The PDK used here is ASAP7 with modified .lib files: the timing, capacitance and power values were changed, while the .lef, .gds and wire RC files are unchanged. All results below are for the modified .lib, and differ from what the original PDK gives.

**src/rtl/aur_link_ctrl.sv**
```systemverilog
// Aurora link-management controller: reset sequencing, channel qualification,
// frame-boundary queue gating and relink on errors. Optional stats: AUR_LINK_STATS_EN.
module aur_link_ctrl #(
  parameter int RESET_CYCLES    = 16,
  parameter int UP_TIMEOUT      = 1048576,
  parameter int STABLE_CYCLES   = 256,
  parameter int SOFT_ERR_THRESH = 8,
  parameter int SOFT_ERR_WINDOW = 65536,
  parameter int DRAIN_MAX       = 4096,
  parameter int CNT_WIDTH       = 16
) (
  input  logic                 clk,
  input  logic                 reset,
  input  logic                 lane_up,
  input  logic                 channel_up,
  input  logic                 hard_error,
  input  logic                 soft_error,
  input  logic                 frame_error,
  input  logic                 tx_in_frame,
  input  logic                 force_relink,
  input  logic                 clear_stats,
  output logic                 link_reset,
  output logic                 tx_enable,
  output logic                 rx_enable,
  output logic                 link_ok,
  output logic [2:0]           state,
  output logic [CNT_WIDTH-1:0] relink_count,
  output logic [CNT_WIDTH-1:0] hard_err_count,
  output logic [CNT_WIDTH-1:0] soft_err_count,
  output logic [CNT_WIDTH-1:0] frame_err_count
);

  typedef enum logic [2:0] {
    ST_RST     = 3'd0,
    ST_WAIT_UP = 3'd1,
    ST_STABLE  = 3'd2,
    ST_RUN     = 3'd3,
    ST_DRAIN   = 3'd4
  } state_t;

  state_t      state_r;
  state_t      state_nxt_s;
  logic [31:0] tmr_r;
  logic [31:0] tmr_nxt_s;
  logic        relink_inc_s;
  logic [31:0] win_tmr_r;
  logic [31:0] win_soft_r;
  logic        up_s;
  logic        in_run_s;
  logic        run_entry_s;
  logic        win_exp_s;
  logic        soft_trip_s;

  assign up_s        = channel_up & lane_up;
  assign in_run_s    = (state_r == ST_RUN);
  assign run_entry_s = (state_nxt_s == ST_RUN) && !in_run_s;
  assign win_exp_s   = (win_tmr_r >= 32'(SOFT_ERR_WINDOW - 1));
  assign soft_trip_s = in_run_s && soft_error && (win_soft_r >= 32'(SOFT_ERR_THRESH - 1));
  assign state       = state_r;

  // Next-state, phase timer and relink-event decode.
  always_comb begin
    state_nxt_s  = state_r;
    tmr_nxt_s    = tmr_r + 32'd1;
    relink_inc_s = 1'b0;
    case (state_r)
      ST_RST: begin
        if (tmr_r >= 32'(RESET_CYCLES - 1)) begin
          state_nxt_s = ST_WAIT_UP;
          tmr_nxt_s   = 32'd0;
        end else begin
          state_nxt_s = ST_RST;
        end
      end
      ST_WAIT_UP: begin
        if (force_relink) begin
          state_nxt_s  = ST_RST;
          tmr_nxt_s    = 32'd0;
          relink_inc_s = 1'b1;
        end else if (up_s) begin
          state_nxt_s = ST_STABLE;
          tmr_nxt_s   = 32'd0;
        end else if (tmr_r >= 32'(UP_TIMEOUT - 1)) begin
          state_nxt_s  = ST_RST;
          tmr_nxt_s    = 32'd0;
          relink_inc_s = 1'b1;
        end else begin
          state_nxt_s = ST_WAIT_UP;
        end
      end
      ST_STABLE: begin
        // A drop only requalifies; it is not counted as a relink.
        if (force_relink) begin
          state_nxt_s  = ST_RST;
          tmr_nxt_s    = 32'd0;
          relink_inc_s = 1'b1;
        end else if (!up_s) begin
          state_nxt_s = ST_WAIT_UP;
          tmr_nxt_s   = 32'd0;
        end else if (tmr_r >= 32'(STABLE_CYCLES - 1)) begin
          state_nxt_s = ST_RUN;
          tmr_nxt_s   = 32'd0;
        end else begin
          state_nxt_s = ST_STABLE;
        end
      end
      ST_RUN: begin
        tmr_nxt_s = tmr_r;
        if (hard_error) begin
          state_nxt_s = ST_DRAIN;
          tmr_nxt_s   = 32'd0;
        end else if (!channel_up) begin
          state_nxt_s = ST_DRAIN;
          tmr_nxt_s   = 32'd0;
        end else if (force_relink) begin
          state_nxt_s = ST_DRAIN;
          tmr_nxt_s   = 32'd0;
        end else if (soft_trip_s) begin
          state_nxt_s = ST_DRAIN;
          tmr_nxt_s   = 32'd0;
        end else begin
          state_nxt_s = ST_RUN;
        end
      end
      ST_DRAIN: begin
        if (!tx_in_frame || (tmr_r >= 32'(DRAIN_MAX - 1))) begin
          state_nxt_s  = ST_RST;
          tmr_nxt_s    = 32'd0;
          relink_inc_s = 1'b1;
        end else begin
          state_nxt_s = ST_DRAIN;
        end
      end
      default: begin
        state_nxt_s = ST_RST;
        tmr_nxt_s   = 32'd0;
      end
    endcase
  end

  // State register and outputs registered from the next state.
  always_ff @(posedge clk or posedge reset) begin
    if (reset) begin
      state_r    <= ST_RST;
      tmr_r      <= 32'd0;
      link_reset <= 1'b1;
      tx_enable  <= 1'b0;
      rx_enable  <= 1'b0;
      link_ok    <= 1'b0;
    end else begin
      state_r    <= state_nxt_s;
      tmr_r      <= tmr_nxt_s;
      link_reset <= (state_nxt_s == ST_RST);
      tx_enable  <= (state_nxt_s == ST_RUN);
      rx_enable  <= (state_nxt_s == ST_RUN);
      link_ok    <= (state_nxt_s == ST_RUN);
    end
  end

  // Soft-error window: free-running, restarted on RUN entry; only RUN errors count.
  always_ff @(posedge clk or posedge reset) begin
    if (reset) begin
      win_tmr_r  <= 32'd0;
      win_soft_r <= 32'd0;
    end else if (run_entry_s || win_exp_s) begin
      win_tmr_r  <= 32'd0;
      win_soft_r <= 32'd0;
    end else begin
      win_tmr_r  <= win_tmr_r + 32'd1;
      win_soft_r <= win_soft_r + {31'd0, (in_run_s & soft_error)};
    end
  end

`ifdef AUR_LINK_STATS_EN
  function automatic logic [CNT_WIDTH-1:0] sat_inc(input logic [CNT_WIDTH-1:0] v,
                                                   input logic en);
    logic [CNT_WIDTH-1:0] r;
    if (en && (v != {CNT_WIDTH{1'b1}})) begin
      r = v + {{(CNT_WIDTH-1){1'b0}}, 1'b1};
    end else begin
      r = v;
    end
    return r;
  endfunction

  // Saturating statistics; clear wins over a coincident increment.
  always_ff @(posedge clk or posedge reset) begin
    if (reset) begin
      relink_count    <= {CNT_WIDTH{1'b0}};
      hard_err_count  <= {CNT_WIDTH{1'b0}};
      soft_err_count  <= {CNT_WIDTH{1'b0}};
      frame_err_count <= {CNT_WIDTH{1'b0}};
    end else if (clear_stats) begin
      relink_count    <= {CNT_WIDTH{1'b0}};
      hard_err_count  <= {CNT_WIDTH{1'b0}};
      soft_err_count  <= {CNT_WIDTH{1'b0}};
      frame_err_count <= {CNT_WIDTH{1'b0}};
    end else begin
      relink_count    <= sat_inc(relink_count, relink_inc_s);
      hard_err_count  <= sat_inc(hard_err_count, hard_error);
      soft_err_count  <= sat_inc(soft_err_count, soft_error);
      frame_err_count <= sat_inc(frame_err_count, frame_error);
    end
  end
`else
  logic unused_stats_s;
  assign unused_stats_s  = ^{clear_stats, relink_inc_s, frame_error};
  assign relink_count    = {CNT_WIDTH{1'b0}};
  assign hard_err_count  = {CNT_WIDTH{1'b0}};
  assign soft_err_count  = {CNT_WIDTH{1'b0}};
  assign frame_err_count = {CNT_WIDTH{1'b0}};
`endif

endmodule

```
**config.mk**
```make
export PLATFORM = asap7
export DESIGN_NAME = aur_link_ctrl
export DESIGN_NICKNAME = d
export VERILOG_FILES = /design/src/rtl/aur_link_ctrl.sv
export SDC_FILE = /design/constraint.sdc
export NUM_CORES = 1
export LEC_CHECK = 0
export BC_NLDM_LIB_FILES = /design/modified/asap7sc7p5t_AO_RVT_FF_nldm_211120.lib /design/modified/asap7sc7p5t_INVBUF_RVT_FF_nldm_220122.lib /design/modified/asap7sc7p5t_OA_RVT_FF_nldm_211120.lib /design/modified/asap7sc7p5t_SIMPLE_RVT_FF_nldm_211120.lib /design/modified/asap7sc7p5t_SEQ_RVT_FF_nldm_220123.lib
export BUFFER_PORTS_ARGS = -buffer_cell BUFx2_ASAP7_75t_R
export CAP_MARGIN = 20
export CELL_PAD_IN_SITES_DETAIL_PLACEMENT = 1
export CELL_PAD_IN_SITES_GLOBAL_PLACEMENT = 2
export CORE_ASPECT_RATIO = 0.8
export CORE_MARGIN = 2
export CORE_UTILIZATION = 35
export CORNER = BC
export DETAILED_ROUTE_END_ITERATION = 12
export HOLD_SLACK_MARGIN = 6.0
export MAX_ROUTING_LAYER = M5
export PLACE_DENSITY_LB_ADDON = 0.2
export SYNTH_ARGS = -nofsm -noshare
export SYNTH_HDL_FRONTEND = slang
export SYNTH_SLANG_ARGS = --single-unit
```
**constraint.sdc**
```tcl
# times in ps, capacitances in fF
create_clock -name clk -period 320 [get_ports clk]
set_input_delay 32 -clock clk [delete_from_list [all_inputs] [get_ports clk]]
set_output_delay 32 -clock clk [all_outputs]
set_load 0.5 [all_outputs]
```
**asap7_excerpts/config.mk**
```make
# Excerpt of asap7/config.mk
# A value set with ?= is a default, which the design's own settings replace.
export DONT_USE_CELLS          = *x1p*_ASAP7* *xp*_ASAP7*
export DONT_USE_CELLS          += SDF* ICG*
export IO_PLACER_H             ?= M4
export IO_PLACER_V             ?= M5
export MIN_ROUTING_LAYER       ?= M2
export MIN_CLK_ROUTING_LAYER   ?= M4
export MAX_ROUTING_LAYER       ?= M7
```
**asap7_excerpts/tech.lef**
```lef
# Excerpt of asap7/lef/asap7_tech_1x_201209.lef
LAYER M1
  TYPE ROUTING ;
  DIRECTION VERTICAL ;
  PITCH 0.036 ;
  WIDTH 0.018 ;
END M1
LAYER M2
  TYPE ROUTING ;
  DIRECTION HORIZONTAL ;
  WIDTH 0.018 ;
  PITCH 0.045 0.036 ;
END M2
LAYER M3
  TYPE ROUTING ;
  DIRECTION VERTICAL ;
  PITCH 0.036 ;
  WIDTH 0.018 ;
END M3
LAYER M4
  TYPE ROUTING ;
  DIRECTION HORIZONTAL ;
  PITCH 0.048 ;
  WIDTH 0.024 ;
END M4
LAYER M5
  TYPE ROUTING ;
  DIRECTION VERTICAL ;
  PITCH 0.048 ;
  WIDTH 0.024 ;
END M5
LAYER M6
  TYPE ROUTING ;
  DIRECTION HORIZONTAL ;
  PITCH 0.064 ;
  WIDTH 0.032 ;
END M6
LAYER M7
  TYPE ROUTING ;
  DIRECTION VERTICAL ;
  PITCH 0.064 ;
  WIDTH 0.032 ;
  TYPE ROUTING ;
  DIRECTION VERTICAL ;
END M7
# Excerpt of asap7/lef/asap7sc7p5t_28_R_1x_220121a.lef
SITE asap7sc7p5t
  CLASS CORE ;
  SIZE 0.054 BY 0.270 ;
END asap7sc7p5t
```
**asap7_excerpts/setRC.tcl**
```tcl
# Excerpt of asap7/setRC.tcl
# Resistance in kohm and capacitance in fF, per um of wire. Final timing uses extracted values instead.
set_layer_rc -layer M2 -resistance 4.62311E-02 -capacitance 1.84542E-01
set_layer_rc -layer M3 -resistance 3.63251E-02 -capacitance 1.53955E-01
set_layer_rc -layer M4 -resistance 2.03083E-02 -capacitance 1.89434E-01
set_layer_rc -layer M5 -resistance 1.93005E-02 -capacitance 1.71593E-01
set_layer_rc -layer M6 -resistance 1.18619E-02 -capacitance 1.76146E-01
set_layer_rc -layer M7 -resistance 1.25311E-02 -capacitance 1.47030E-01
set_wire_rc -signal -resistance 3.23151E-02 -capacitance 1.73323E-01
set_wire_rc -clock -resistance 5.13971E-02 -capacitance 1.44549E-01
```
**asap7_excerpts/modified/cells.lib**
```liberty
/* modified .lib (not the original values) */
/* An excerpt, not the whole library; the values are the modified ones that the flow read. It holds,
   for a selection of cell families, the type with the most total area after synthesis (run 1). It
   also covers part of the worst setup path after layout (run 1). Some of that path's arcs have
   their delay table, with only the index points near the path's slews and loads. The other tables
   are samples, cut to their first index points. Units and nominal conditions, the same in each
   file, are given once. Other cells, attributes and tables are omitted. */
/* /design/modified/asap7sc7p5t_AO_RVT_FF_nldm_211120.lib (modified) */
library (asap7sc7p5t_AO_RVT_FF_nldm_211120) {
  delay_model : table_lookup;
  capacitive_load_unit (1,ff);
  leakage_power_unit : "1pW";
  time_unit : "1ps";
  voltage_unit : "1V";
  nom_voltage : 0.77;
  lu_table_template (delay_template_7x7_x1) {
    variable_1 : input_net_transition;
    variable_2 : total_output_net_capacitance;
  }
  cell (AOI211x1_ASAP7_75t_R) {
    area : 0.17496;
    leakage_power () {
      value : 26.1859;
    }
    pin (Y) {
      direction : output;
      function : "(!A1 * !B * !C) + (!A2 * !B * !C)";
      timing () {
        related_pin : "A1";
        timing_sense : negative_unate;
        timing_type : combinational;
        cell_rise (delay_template_7x7_x1) {
          index_1 ("5, 10");
          index_2 ("0.72, 1.44");
          values ( \
            "14.825, 19.0684", \
            "16.4432, 20.7061" \
          );
        }
      }
    }
    pin (A1) {
      direction : input;
      capacitance : 0.979874;
    }
    pin (A2) {
      direction : input;
      capacitance : 1.06679;
    }
    pin (B) {
      direction : input;
      capacitance : 1.04333;
    }
    pin (C) {
      direction : input;
      capacitance : 1.13386;
    }
  }
}
/* /design/modified/asap7sc7p5t_INVBUF_RVT_FF_nldm_220122.lib (modified) */
library (asap7sc7p5t_INVBUF_RVT_FF_nldm_211120) {
  lu_table_template (delay_template_7x7_x1) {
    variable_1 : input_net_transition;
    variable_2 : total_output_net_capacitance;
  }
  power_lut_template (power_template_7x7_x1) {
    variable_1 : input_transition_time;
    variable_2 : total_output_net_capacitance;
  }
  cell (BUFx2_ASAP7_75t_R) {
    area : 0.0729;
    leakage_power () {
      value : 46.0987;
    }
    pin (Y) {
      direction : output;
      function : "A";
      internal_power () {
        related_pin : "A";
        rise_power (power_template_7x7_x1) {
          index_1 ("5, 10");
          index_2 ("1.44, 2.88");
          values ( \
            "0.369503, 0.386366", \
            "0.358443, 0.373126" \
          );
        }
      }
    }
    pin (A) {
      direction : input;
      capacitance : 0.467404;
    }
  }
  cell (BUFx6f_ASAP7_75t_R) {
    area : 0.1458;
    pin (Y) {
      direction : output;
      function : "A";
      timing () {
        related_pin : "A";
        timing_sense : positive_unate;
        timing_type : combinational;
        cell_rise (delay_template_7x7_x1) {
          index_1 ("10, 20, 40");
          index_2 ("2.88, 5.76, 11.52");
          values ( \
            "15.4338, 17.4788, 21.0023", \
            "18.5014, 20.5701, 24.1089", \
            "22.704, 24.8307, 28.4581" \
          );
        }
      }
    }
    pin (A) {
      direction : input;
      capacitance : 1.07986;
    }
  }
  cell (INVx1_ASAP7_75t_R) {
    area : 0.04374;
    leakage_power () {
      value : 20.222;
    }
    pin (Y) {
      direction : output;
      function : "!A";
    }
    pin (A) {
      direction : input;
      capacitance : 0.581159;
    }
  }
  cell (INVx2_ASAP7_75t_R) {
    area : 0.05832;
    pin (Y) {
      direction : output;
      function : "!A";
      timing () {
        related_pin : "A";
        timing_sense : negative_unate;
        timing_type : combinational;
        cell_rise (delay_template_7x7_x1) {
          index_1 ("40, 80");
          index_2 ("1.44, 2.88, 5.76");
          values ( \
            "16.5768, 22.5762, 31.9518", \
            "22.2612, 30.4479, 42.934" \
          );
        }
      }
    }
    pin (A) {
      direction : input;
      capacitance : 1.12238;
    }
  }
}
/* /design/modified/asap7sc7p5t_OA_RVT_FF_nldm_211120.lib (modified) */
library (asap7sc7p5t_OA_RVT_FF_nldm_211120) {
  lu_table_template (delay_template_7x7_x1) {
    variable_1 : input_net_transition;
    variable_2 : total_output_net_capacitance;
  }
  cell (OAI21x1_ASAP7_75t_R) {
    area : 0.11664;
    leakage_power () {
      value : 85.1644;
    }
    pin (Y) {
      direction : output;
      function : "(!A1 * !A2) + (!B)";
      timing () {
        related_pin : "A1";
        timing_sense : negative_unate;
        timing_type : combinational;
        cell_rise (delay_template_7x7_x1) {
          index_1 ("5, 10, 20");
          index_2 ("0.72, 1.44, 2.88");
          values ( \
            "8.23403, 10.3032, 14.3068", \
            "9.85988, 11.8966, 15.9124", \
            "12.5733, 15.0925, 19.3941" \
          );
        }
      }
    }
    pin (A1) {
      direction : input;
      capacitance : 0.855055;
    }
    pin (A2) {
      direction : input;
      capacitance : 0.744455;
    }
    pin (B) {
      direction : input;
      capacitance : 0.951434;
    }
  }
}
/* /design/modified/asap7sc7p5t_SIMPLE_RVT_FF_nldm_211120.lib (modified) */
library (asap7sc7p5t_SIMPLE_RVT_FF_nldm_250407) {
  lu_table_template (delay_template_7x7) {
    variable_1 : input_net_transition;
    variable_2 : total_output_net_capacitance;
  }
  power_lut_template (power_template_7x7) {
    variable_1 : input_transition_time;
    variable_2 : total_output_net_capacitance;
  }
  cell (AND3x1_ASAP7_75t_R) {
    area : 0.08748;
    cell_leakage_power : 39.979;
    leakage_power () {
      value : 39.979;
    }
    pin (Y) {
      direction : output;
      function : "(A * B * C)";
    }
    pin (A) {
      direction : input;
      capacitance : 0.699055;
    }
    pin (B) {
      direction : input;
      capacitance : 0.655318;
    }
    pin (C) {
      direction : input;
      capacitance : 0.690596;
    }
  }
  cell (AND3x2_ASAP7_75t_R) {
    area : 0.10206;
    pin (Y) {
      direction : output;
      function : "(A * B * C)";
      timing () {
        related_pin : "C";
        timing_sense : positive_unate;
        timing_type : combinational;
        cell_rise (delay_template_7x7) {
          index_1 ("10, 20");
          index_2 ("1.44, 2.88, 5.76");
          values ( \
            "31.6881, 35.9913, 43.138", \
            "33.5661, 37.8716, 45.0061" \
          );
        }
      }
    }
    pin (A) {
      direction : input;
      capacitance : 0.699915;
    }
    pin (B) {
      direction : input;
      capacitance : 0.655198;
    }
    pin (C) {
      direction : input;
      capacitance : 0.690704;
    }
  }
  cell (AND5x1_ASAP7_75t_R) {
    area : 0.11664;
    pin (Y) {
      direction : output;
      function : "(A * B * C * D * E)";
      timing () {
        related_pin : "B";
        timing_sense : positive_unate;
        timing_type : combinational;
        cell_rise (delay_template_7x7) {
          index_1 ("20, 40, 80");
          index_2 ("5.76, 11.52");
          values ( \
            "63.9037, 87.3273", \
            "69.2829, 92.8049", \
            "76.6703, 100.599" \
          );
        }
      }
    }
    pin (A) {
      direction : input;
      capacitance : 0.605386;
    }
    pin (B) {
      direction : input;
      capacitance : 0.557512;
    }
    pin (C) {
      direction : input;
      capacitance : 0.556;
    }
    pin (D) {
      direction : input;
      capacitance : 0.555655;
    }
    pin (E) {
      direction : input;
      capacitance : 0.599633;
    }
  }
  cell (NAND2x1_ASAP7_75t_R) {
    area : 0.08748;
    cell_leakage_power : 54.0369;
    leakage_power () {
      value : 54.0369;
    }
    pin (Y) {
      direction : output;
      function : "(!A) + (!B)";
      timing () {
        related_pin : "A";
        timing_sense : negative_unate;
        timing_type : combinational;
        cell_rise (delay_template_7x7) {
          index_1 ("5, 10, 20");
          index_2 ("0.72, 1.44, 2.88");
          values ( \
            "9.53858, 12.0014, 16.7886", \
            "11.5546, 14.0321, 18.852", \
            "15.122, 18.0698, 23.0797" \
          );
        }
      }
    }
    pin (A) {
      direction : input;
      capacitance : 0.744496;
    }
    pin (B) {
      direction : input;
      capacitance : 0.745579;
    }
  }
  cell (NOR2x1_ASAP7_75t_R) {
    area : 0.08748;
    cell_leakage_power : 40.3682;
    leakage_power () {
      value : 40.3682;
    }
    pin (Y) {
      direction : output;
      function : "(!A * !B)";
      timing () {
        related_pin : "A";
        timing_sense : negative_unate;
        timing_type : combinational;
        cell_rise (delay_template_7x7) {
          index_1 ("5, 10");
          index_2 ("0.72, 1.44");
          values ( \
            "12.0814, 15.4451", \
            "14.2515, 17.7225" \
          );
        }
      }
    }
    pin (A) {
      direction : input;
      capacitance : 0.784397;
    }
    pin (B) {
      direction : input;
      capacitance : 0.795017;
    }
  }
  cell (OR2x2_ASAP7_75t_R) {
    area : 0.08748;
    pin (Y) {
      direction : output;
      function : "(A) + (B)";
      timing () {
        related_pin : "A";
        timing_sense : positive_unate;
        timing_type : combinational;
        cell_rise (delay_template_7x7) {
          index_1 ("10, 20, 40");
          index_2 ("2.88, 5.76, 11.52");
          values ( \
            "20.1949, 24.8123, 33.4625", \
            "23.4599, 28.065, 36.726", \
            "28.2427, 32.9104, 41.6113" \
          );
        }
      }
    }
    pin (A) {
      direction : input;
      capacitance : 0.608566;
    }
    pin (B) {
      direction : input;
      capacitance : 0.606365;
    }
  }
  cell (OR3x1_ASAP7_75t_R) {
    area : 0.08748;
    pin (Y) {
      direction : output;
      function : "(A) + (B) + (C)";
      timing () {
        related_pin : "C";
        timing_sense : positive_unate;
        timing_type : combinational;
        cell_rise (delay_template_7x7) {
          index_1 ("10, 20, 40");
          index_2 ("1.44, 2.88");
          values ( \
            "16.1158, 20.4893", \
            "18.7327, 23.1304", \
            "22.1192, 26.5055" \
          );
        }
      }
    }
    pin (A) {
      direction : input;
      capacitance : 0.692917;
    }
    pin (B) {
      direction : input;
      capacitance : 0.649978;
    }
    pin (C) {
      direction : input;
      capacitance : 0.685044;
    }
  }
  cell (OR4x1_ASAP7_75t_R) {
    area : 0.10206;
    cell_leakage_power : 49.1689;
    leakage_power () {
      value : 49.1689;
    }
    pin (Y) {
      direction : output;
      function : "(A) + (B) + (C) + (D)";
    }
    pin (A) {
      direction : input;
      capacitance : 0.696346;
    }
    pin (B) {
      direction : input;
      capacitance : 0.650464;
    }
    pin (C) {
      direction : input;
      capacitance : 0.649074;
    }
    pin (D) {
      direction : input;
      capacitance : 0.66827;
    }
  }
  cell (TIEHIx1_ASAP7_75t_R) {
    area : 0.04374;
    cell_leakage_power : 0.639986;
    leakage_power () {
      value : 0.639986;
    }
    pin (H) {
      direction : output;
      function : "1";
    }
  }
  cell (XOR2x2_ASAP7_75t_R) {
    area : 0.16038;
    cell_leakage_power : 146.68;
    leakage_power () {
      value : 146.68;
    }
    pin (Y) {
      direction : output;
      function : "(A * !B) + (!A * B)";
      timing () {
        related_pin : "A";
        timing_sense : non_unate;
        timing_type : combinational;
        cell_rise (delay_template_7x7) {
          index_1 ("5, 10");
          index_2 ("1.44, 2.88, 5.76");
          values ( \
            "38.0229, 42.2783, 49.5223", \
            "40.4381, 44.7003, 51.9429" \
          );
        }
      }
      internal_power () {
        related_pin : "B";
        rise_power (power_template_7x7) {
          index_1 ("5, 10");
          index_2 ("1.44, 2.88, 5.76");
          values ( \
            "1.9953, 2.01614, 2.05053", \
            "1.97641, 2.00146, 2.02867" \
          );
        }
      }
    }
    pin (A) {
      direction : input;
      capacitance : 1.06553;
    }
    pin (B) {
      direction : input;
      capacitance : 1.15746;
    }
  }
}
/* /design/modified/asap7sc7p5t_SEQ_RVT_FF_nldm_220123.lib (modified) */
library (asap7sc7p5t_SEQ_RVT_FF_nldm_220123) {
  lu_table_template (delay_template_7x7) {
    variable_1 : input_net_transition;
    variable_2 : total_output_net_capacitance;
  }
  power_lut_template (passive_power_template_7x1) {
    variable_1 : input_transition_time;
  }
  cell (DFFASRHQNx1_ASAP7_75t_R) {
    area : 0.37908;
    leakage_power () {
      value : 143.003;
    }
    pin (QN) {
      direction : output;
      function : "IQN";
      timing () {
        related_pin : "CLK";
        timing_sense : non_unate;
        timing_type : rising_edge;
        cell_fall (delay_template_7x7) {
          index_1 ("20, 40");
          index_2 ("5.76, 11.52, 23.04");
          values ( \
            "63.7665, 80.0756, 109.164", \
            "68.1192, 84.4383, 113.563" \
          );
        }
      }
    }
    pin (CLK) {
      direction : input;
      capacitance : 0.417616;
      internal_power () {
        when : "(!D * !RESETN * !SETN * !QN)";
        rise_power (passive_power_template_7x1) {
          index_1 ("5, 10");
          values ( \
            "0.585375, 0.576905" \
          );
        }
      }
    }
    pin (D) {
      direction : input;
      capacitance : 0.517446;
    }
    pin (RESETN) {
      direction : input;
      capacitance : 0.666414;
    }
    pin (SETN) {
      direction : input;
      capacitance : 0.966502;
    }
    ff (IQN,IQNN) {
      clear : "!SETN";
      clocked_on : "CLK";
      next_state : "!D";
      preset : "!RESETN";
    }
  }
}
```
(results with the modified .lib)
Cells and area after synthesis (run 1), for the excerpt's cell types
{"cell": "DFFASRHQNx1", "n": 73, "area_um2": 27.673}
{"cell": "BUFx2", "n": 78, "area_um2": 5.686}
{"cell": "XOR2x2", "n": 27, "area_um2": 4.330}
{"cell": "OAI21x1", "n": 25, "area_um2": 2.916}
{"cell": "OR4x1", "n": 27, "area_um2": 2.756}
{"cell": "AND3x1", "n": 31, "area_um2": 2.712}
{"cell": "OR3x1", "n": 31, "area_um2": 2.712}
{"cell": "NAND2x1", "n": 15, "area_um2": 1.312}
{"cell": "BUFx6f", "n": 7, "area_um2": 1.021}
{"cell": "OR2x2", "n": 9, "area_um2": 0.787}
{"cell": "AND5x1", "n": 6, "area_um2": 0.700}
{"cell": "AOI211x1", "n": 3, "area_um2": 0.525}
{"cell": "AND3x2", "n": 5, "area_um2": 0.510}
{"cell": "INVx1", "n": 8, "area_um2": 0.350}
{"cell": "NOR2x1", "n": 4, "area_um2": 0.350}
{"cell": "INVx2", "n": 2, "area_um2": 0.117}
{"cell": "TIEHIx1", "n": 1, "area_um2": 0.044}
{"cell": "types not in the excerpt (22)", "n": 96, "area_um2": 11.285}
{"cell": "all cells", "n": 448, "area_um2": 65.785}

Cell delays on the worst setup path of the routed design (run 1)
Loads are pin plus wire capacitance. Wire resistance can move a delay away from a plain table lookup.
{"block": "layout_path_start", "kind": "flip-flop to flip-flop", "launch_clock_arrival_ps": 57.2}
{"cell": "DFFASRHQNx1", "arc": "CLK->QN", "edge_in_out": "rise->fall", "input_wire_delay_ps": 0.0, "in_slew_ps": 22.0, "fanout": 8, "load_fF": 7.65, "cell_delay_ps": 68.9}
{"cell": "INVx2", "arc": "A->Y", "edge_in_out": "fall->rise", "input_wire_delay_ps": 1.3, "in_slew_ps": 54.8, "fanout": 4, "load_fF": 2.70, "cell_delay_ps": 24.5}
{"cell": "AND5x1", "arc": "B->Y", "edge_in_out": "rise->rise", "input_wire_delay_ps": 0.3, "in_slew_ps": 30.2, "fanout": 2, "load_fF": 2.11, "cell_delay_ps": 51.7}
{"cell": "AND5x2", "arc": "A->Y", "edge_in_out": "rise->rise", "input_wire_delay_ps": 0.3, "in_slew_ps": 29.7, "fanout": 3, "load_fF": 2.97, "cell_delay_ps": 44.3}
{"cell": "OR2x2", "arc": "A->Y", "edge_in_out": "rise->rise", "input_wire_delay_ps": 0.3, "in_slew_ps": 24.6, "fanout": 5, "load_fF": 6.24, "cell_delay_ps": 29.2}
{"cell": "BUFx6f", "arc": "A->Y", "edge_in_out": "rise->rise", "input_wire_delay_ps": 1.5, "in_slew_ps": 25.9, "fanout": 11, "load_fF": 9.25, "cell_delay_ps": 23.4}
{"cell": "OR3x1", "arc": "C->Y", "edge_in_out": "rise->rise", "input_wire_delay_ps": 2.0, "in_slew_ps": 17.6, "fanout": 2, "load_fF": 2.02, "cell_delay_ps": 19.8}
{"cell": "AND3x2", "arc": "C->Y", "edge_in_out": "rise->rise", "input_wire_delay_ps": 0.1, "in_slew_ps": 16.6, "fanout": 1, "load_fF": 0.61, "cell_delay_ps": 30.4}
{"block": "layout_capture", "arrival_ps": 355.3, "required_ps": 362.9, "setup_slack_ps": 7.7}

(results with the modified .lib)
==> metrics.txt, run 1 <==
Crit path buffers/inverters 2; clk slew on worst S/H paths 22 ps; kind of cell adding the most delay to the critical path simple AND/OR/NAND/NOR gates; CTS tree done; largest net degree at the start of global routing 48; Fmax achieved 3.20 GHz; Initial Util 36.4%; leak pwr 27.5 nW; CP Max Fanout 11; layout cell share with drive strength beyond 1 31.3%; CTS root buffer BUFx4; total iterations of the first detailed-routing run 4; Longest Clk Path Bufs 2; yosys warns 1; most common cell in the synthesized netlist BUFx2; Die ar. 314 um2; unrepaired setup endpoints after global routing no; GRT Total Usage 6.84%; via count 4204; Critical Path Start Type register; first-pass GRT wire length 2.12 mm; CTS sink count 73; H-tree lvl count 3; Final Util 40.4%; DP Wirelength 1.04 mm; Tot Pwr 1.08 mW; leading post-synthesis cells by cell area DFFASRHQNx1 (42%), BUFx2 (8.6%), XOR2x2 (6.6%), OAI21x1 (4.4%), OR4x1 (4.2%); CP Cell Sequence INVx2 -> AND5x1 -> AND5x2 -> OR2x2 -> BUFx6f -> OR3x1 -> AND3x2; Fill cells 1136; post-synthesis cell count 448; fin crit period 312 ps; Worst Skew 3.98 ps; Worst Hold Class in -> reg; Seq cells post-synth 73; Worst-Margin Slew 117 ps; total CTS buffers 9; Max-slew headroom 63.4%; Setup CP Type reg -> reg; Worst-Skew Late Latency 58 ps; synth cell count leaders BUFx2 (78), DFFASRHQNx1 (73), AND3x1 (31), OR3x1 (31); critical path arrival 355 ps; post-synthesis cell type count 39; count of final setup violators 0; Power Density 14800 nW/um2; slowest CP cell DFFASRHQNx1; DIE WIDTH 19.3 um; Std-Cell Rows 44; total congestion overflow 0; # Post-CTS Setup Buffers 0; CORE AREA 181 um2; Antenna Violating Nets Remaining 0; Final nets 567; Hold Fails Final Rpt 0; Seq/Total Area, Yosys 42.1%; VDD IR max 4470 uV; Worst setup EP type register; DRC viols 0; outcome finished clean; GPL Wtd Cong 0.598; Data required, critical path 363 ps; # Max-Cap Violations 0; area leader, netlist DFFASRHQNx1; Area Overhead vs Synth 11.0%; Post-synth top flop DFFASRHQNx1; post-synthesis average cell area 0.147 um2; top cell type's share of synthesized area 42.1%; max-slew violations 0; Port-buffer cells 14; chip height 16.3 um; # IOs 81; drt wl/cell 2.07 um; Async SR Flop Fraction 100%; setup_tns 0 ps; vias in the first global route 4118; Crit path largest cell delay 69 ps; antenna fix cells 0; Vias/cell 6.47; post-route clock period utilization 97.6%; Cell Area, Synth 65.8 um2; final wirelength 1.35 mm; initial drt markers 85
report_power, final:
| part | internal (mW) | switching, mW |
|---|---|---|
| logic | 0.179 | 0.108 |
| registers | 0.465 | 0.0326 |
| clock network | 0.172 | 0.123 |
| total | 0.816 | 0.264 |
per-layer routing:
layer / vias to the layer above / GRT usage, % / wire [um]
M6: 0 / - / 0
M7: - / - / 0
M1: 1584 / - / -
M4: 48 / 2.50 / 109
M5: 0 / 1.60 / 52
M2: 2414 / 11.7 / 560
M3: 158 / 9.97 / 623
tightest hold or removal path: cells and delay by family:
kind | cells | cell delay, ps
compound gates | 1 | 8
buf+inv | 1 | 16
simple gates | 1 | 27
final cells by class:
class	count	area, um2	area share, %
clock buffers	10	1.24	1.70
clock inverters	6	0.539	0.739
inverters	10	0.481	0.659
multi-input cells	265	29.2	40.0
flip-flops and latches	73	27.7	37.9
well taps	88	2.57	3.52
tie cells	137	5.99	8.21
repair buffers	61	5.34	7.31
metrics by stage:
step           hold slack [ps]  area (um2)  instances  setup slack [ps]
6_report                  10.5        73.0        650              7.65
5_1_grt                   8.70        73.0        650              1.22
4_1_cts                   8.29        73.0        650              8.24
3_5_place_dp              51.4        71.1        632              11.9
3_3_place_gp              49.3        71.1        632              12.5
2_1_floorplan             44.0        71.7        583              4.40
registers in the layout (all words and copies together) (netlist names):
| name | flops |
|---|---|
| tmr_r | 20 |
| win_soft_r | 32 |
| link_reset | 1 |
| link_ok | 1 |
| win_tmr_r | 16 |
| state | 3 |
kinds of logic (layout without fill, tap and decap cells):
group / Yosys count / in the layout / synth area share [%]
DFF: 73 / 73 / 42.1
xor gates and xnor gates: 28 / 28 / 6.83
AOI/OAI and AO/OA: 49 / 49 / 8.93
other: 2 / 137 / 0.133
buffers and inverters: 108 / 87 / 13.5
and+or+nand+nor: 188 / 188 / 28.6
layout by cell type (no fill, tap or decap), types with 3 or more instances in the layout:
master	Yosys	routed
AO21x1	4	4
INVx2	2	3
OR5x1	10	10
TIELOx1	1	64
XOR2x2	27	27
AND3x2	5	6
INVx3	0	3
OR4x1	27	27
AND3x1	31	30
INVx1	8	7
TIEHIx1	1	73
OAI21x1	25	25
AND2x4	11	11
AND4x1	10	10
OA21x2	3	3
BUFx2	78	16
OR3x1	31	31
OR2x2	9	9
DFFASRHQNx1	73	73
OR4x2	3	3
AND2x2	18	18
AND5x1	6	6
BUFx6f	7	4
NOR2x1	4	4
AOI211x1	3	3
BUFx4	0	9
AOI21x1	3	3
OA211x2	9	9
NAND2x1	15	15
BUFx3	9	41
timing repair:
action / CTS / global route
hold buffers: 2 / 0
gates resized for setup: 0 / 1
endpoints found under the setup margin: 0 / 1
endpoints found under the hold margin: 26 / 0
path summary, 6_finish.rpt:
path	startpoint	to	slack (ps)	cells past startpoint
setup / recovery	state[0]	tmr_r[1]	8	7
hold / removal	channel_up	state[2]	10	3
setup reg to reg	state[0]	tmr_r[1]	8	7
hold reg to reg	tmr_r[7]	tmr_r[7]	51	1
max in group asynchronous	reset	win_soft_r[25]	218	4
min in group asynchronous	reset	win_tmr_r[7]	15	3
(Power assumes the default switching activity.)
==> run 2, diff against run 1 <==
==> constraint.sdc (replaced) <==
# times in ps, capacitances in fF
create_clock -name clk -period 320 [get_ports clk]
set_input_delay 64 -clock clk [delete_from_list [all_inputs] [get_ports clk]]
set_output_delay 64 -clock clk [all_outputs]
set_load 0.5 [all_outputs]
(results with the modified .lib)
==> metrics.txt, run 2 (synthesized netlist as in run 1, its figures left out) <==
Area Overhead vs Synth 11.4%; max-slew violations 0; drt wl/cell 2.11 um; unrepaired setup endpoints after global routing no; Worst setup EP type register; CP Cell Sequence OR4x1 -> OR4x1 -> OR4x1 -> OR4x2 -> AND2x4 -> BUFx6f -> AND2x4; hold_buf cts 0; DP Wirelength 1.03 mm; commonest non-fill, non-tap cells in the layout DFFASRHQNx1 (73), TIEHIx1 (73), TIELOx1 (64), BUFx3 (49), OR3x1 (31); DRC viols 0; antenna fix cells 0; Std-Cell Rows 44; Initial Util 36.4%; # Max-Cap Violations 0; total CTS buffers 9; area of the multi-input gates 29.2 um2; max reg flops 32; Fmax achieved 3.22 GHz; Post-DP Area 70.9 um2; # IOs 81; Worst Hold Class in -> async; CTS tree done; post-route cell area 73.3 um2; final worst slack 9.60 ps; pre-CTS WS 1.86 ps; clk slew on worst S/H paths 22 ps; via count 4200; Final Non-Filler Cells 654; H-tree lvl count 3; total iterations of the first detailed-routing run 3; count of final setup violators 0; Crit. Startpoint win_tmr_r[6]; setup_tns 0 ps; leak pwr 27.4 nW; Vias/cell 6.42; dpl cells 632; Max-slew headroom 57.0%; vias in the first global route 4058; first-pass GRT wire length 2.13 mm; critical path arrival 363 ps; Tot Pwr 1.12 mW; Hold Fails Final Rpt 0; VDD IR max 5780 uV; CTS sink count 73; Longest Clk Path Bufs 2; largest registers win_soft_r (32), tmr_r (20), win_tmr_r (16); Worst path most repeated cell OR4x1; Critical Path Start Type register; outcome finished clean; worst flop-to-flop path startpoint win_tmr_r[6]; slowest CP cell DFFASRHQNx1; Worst-Margin Slew 138 ps; CP Max Fanout 17; final hold slack 36.6 ps; Port-buffer cells 14; Die ar. 314 um2; Worst-Skew Late Latency 58 ps; DIE WIDTH 19.3 um; Power Density 15200 nW/um2; layout cell share with drive strength beyond 1 31.8%; GPL Wtd Cong 0.590; CORE AREA 181 um2; Storage cell area 27.7 um2; Worst Skew 4.48 ps; Data required, critical path 373 ps; largest net degree at the start of global routing 32; r2r setup slk 10 ps; Crit path largest cell delay 54 ps; post-route clock period utilization 97.0%; CTS root buffer BUFx4; chip height 16.3 um; Fill cells 1098; total congestion overflow 0; Setup CP Type reg -> reg; initial drt markers 96; Antenna Violating Nets Remaining 0; critical path endpoint win_soft_r[20]; GRT Total Usage 6.87%; Final Util 40.5%; Worst R2R Path Depth 7; Largest Register win_soft_r; fin crit period 310 ps; R2R Path End win_soft_r[20]; Final nets 571; final wirelength 1.38 mm
run 2: cell types whose count changed in the layout (fill, tap and decap cells not counted):
cell and change:
INVx5 +2, INVx6 -1, BUFx2 -2, OR2x2 -1, OR2x4 +1, BUFx6f -2
BUFx3 +8, INVx3 -1
run 2: report_power, final:
part / total [mW] / internal [mW] / switching (mW)
Clock: 0.299 / 0.173 / 0.126
Combinational: 0.322 / 0.207 / 0.115
Sequential: 0.496 / 0.465 / 0.0311
Total: 1.12 / 0.844 / 0.272
run 2: critical path: cells and delay by family, from the launching register on:
kind | cells | cell delay [ps]
flops | 1 | 54
simple gates | 6 | 219
buf+inv | 1 | 21
run 2: layout make-up:
type	count	share of cell area [%]
Clock buffer	10	1.69
Timing Repair Buffer	65	7.64
Inverter	10	0.656
Sequential cell	73	37.7
Tie cell	137	8.17
Multi-Input combinational cell	265	39.8
Tap cell	88	3.50
Clock inverter	6	0.756
run 2: routing by layer:
metal	share of wire [%]	routed length, um	global-route usage, %	up-vias
M7	0	0	-	-
M6	0	0	-	0
M5	4.0	55	1.50	0
M4	8.0	111	2.81	48
M3	47	644	9.83	164
M2	41	569	11.8	2396
M1	-	-	-	1592
run 2: worst min-delay path by stage:
stage / end / slack (ps) / cells past startpoint
6_report: win_tmr_r[4] / 37 / 2
3_5_place_dp: tmr_r[7] / 51 / 1
2_1_floorplan: tmr_r[7] / 47 / 1
5_1_grt: state[1] / 36 / 3
4_1_cts: state[1] / 36 / 3
3_3_place_gp: tmr_r[7] / 49 / 1
run 2: timing repair:
item	CTS	global route
setup buffers	0	6
endpoints found under the setup margin	0	13
gates resized for setup	0	2
==> run 3, diff against run 2 <==
--- a/config.mk
+++ b/config.mk
@@ -18,6 +18,7 @@
 export HOLD_SLACK_MARGIN = 6.0
 export MAX_ROUTING_LAYER = M5
 export PLACE_DENSITY_LB_ADDON = 0.2
+export REMOVE_ABC_BUFFERS = 1
 export SYNTH_ARGS = -nofsm -noshare
 export SYNTH_HDL_FRONTEND = slang
 export SYNTH_SLANG_ARGS = --single-unit
(results with the modified .lib)
==> metrics.txt, run 3 (synthesized netlist as in run 1, its figures left out) <==
leak pwr 27.3 nW; total iterations of the first detailed-routing run 4; Antenna Violating Nets Remaining 0; post-route clock period utilization 97.1%; layout cell share with drive strength beyond 1 31.0%; chip height 16.3 um; CORE AREA 181 um2; first-pass GRT wire length 2.12 mm; # IOs 81; Worst Skew 3.32 ps; DP Wirelength 1.01 mm; Fmax achieved 3.22 GHz; Final nets 567; Longest Clk Path Bufs 2; initial drt markers 153; commonest non-fill, non-tap cells in the layout DFFASRHQNx1 (73), TIEHIx1 (73), TIELOx1 (64), BUFx3 (41); CTS root buffer BUFx4; Largest Register win_soft_r; post-CTS sizing 0; Critical Path Start Type register; Area Overhead vs Synth 10.5%; fin crit period 311 ps; final wirelength 1.31 mm; GRT Total Usage 6.69%; Worst Hold Class in -> async; CP Max Fanout 14; CTS sink count 73; max-slew violations 0; Tot Pwr 1.01 mW; pre-CTS WS 2.02 ps; Worst-Margin Slew 137 ps; Port-buffer cells 14; clk slew on worst S/H paths 19 ps; Data required, critical path 362 ps; vias in the first global route 4125; Max-slew headroom 57.1%; critical path arrival 353 ps; antenna fix cells 0; CTS tree done; unrepaired setup endpoints after global routing no; H-tree lvl count 3; final worst slack 9.22 ps; Std-Cell Rows 44; total congestion overflow 0; # Post-CTS Setup Buffers 0; outcome finished clean; DIE WIDTH 19.3 um; Setup CP Type reg -> reg; count of final setup violators 0; VDD IR max 3680 uV; Worst setup EP type register; Die ar. 314 um2; Worst-Skew Late Latency 56 ps; via count 4270; Power Density 13900 nW/um2; total CTS buffers 9; largest registers win_soft_r (32), tmr_r (20), win_tmr_r (16); Hold Fails Final Rpt 0; GPL Wtd Cong 0.580; # Max-Cap Violations 0; max reg flops 32; Vias/cell 6.58; hold_buf cts 0; DRC viols 0; drt wl/cell 2.02 um; worst flop-to-flop path startpoint win_soft_r[30]; largest net degree at the start of global routing 34; Initial Util 36.4%; Crit. Startpoint win_soft_r[30]
-- run 3: metrics by stage --
step / setup TNS (ps) / hold slack, ps / cells / instance area [um2] / util, %
floorplan: -427 / 46.3 / 485 / 63.3 / -
global placement: 0 / 49.2 / 634 / 71.4 / 39.4
detailed placement: 0 / 49.6 / 634 / 71.4 / 39.4
CTS: 0 / 40.7 / 649 / 72.7 / 40.2
global route: 0 / 41.4 / 649 / 72.7 / 40.2
finish: 0 / 40.6 / 649 / 72.7 / 40.2
-- run 3: area by class of cell --
class / count / area, um2
Inverter: 10 / 0.481
Clock buffer: 11 / 1.06
Tap cell: 88 / 2.57
Timing Repair Buffer: 61 / 5.48
Fill cell: 1134 / 108
Sequential cell: 73 / 27.7
Multi-Input combinational cell: 265 / 29.2
Clock inverter: 4 / 0.248
Tie cell: 137 / 5.99
-- run 3: worst paths after layout --
check	endpoint	slack (ps)	depth (start not counted)
max	tmr_r[18]	9	7
min	win_tmr_r[13]	41	2
max reg2reg	tmr_r[18]	9	7
min reg2reg	tmr_r[7]	50	1
max in group asynchronous	win_soft_r[6]	200	3
min in group clk	state[2]	45	3
-- run 3: power by group --
group	total, mW	internal (mW)	switching (mW)
Clock	0.231	0.128	0.103
Combinational	0.285	0.178	0.107
Sequential	0.498	0.466	0.0320
Total	1.01	0.772	0.241
-- run 3: worst max-delay path, stage by stage, from the launching register on --
cell	delay, ps
DFFASRHQNx1	52
AND4x1	36
AND5x1	53
AND5x2	48
OR2x2	29
BUFx6f	24
OR3x1	21
AND3x2	31
-- run 3: metal layers --
| metal | track usage [%] | vias up | routed length, um |
|---|---|---|---|
| M1 | - | 1583 | - |
| M2 | 12.3 | 2473 | 582 |
| M5 | 1.46 | 0 | 47 |
| M7 | - | - | 0 |
| M6 | - | 0 | 0 |
| M4 | 2.39 | 37 | 108 |
| M3 | 9.18 | 177 | 571 |
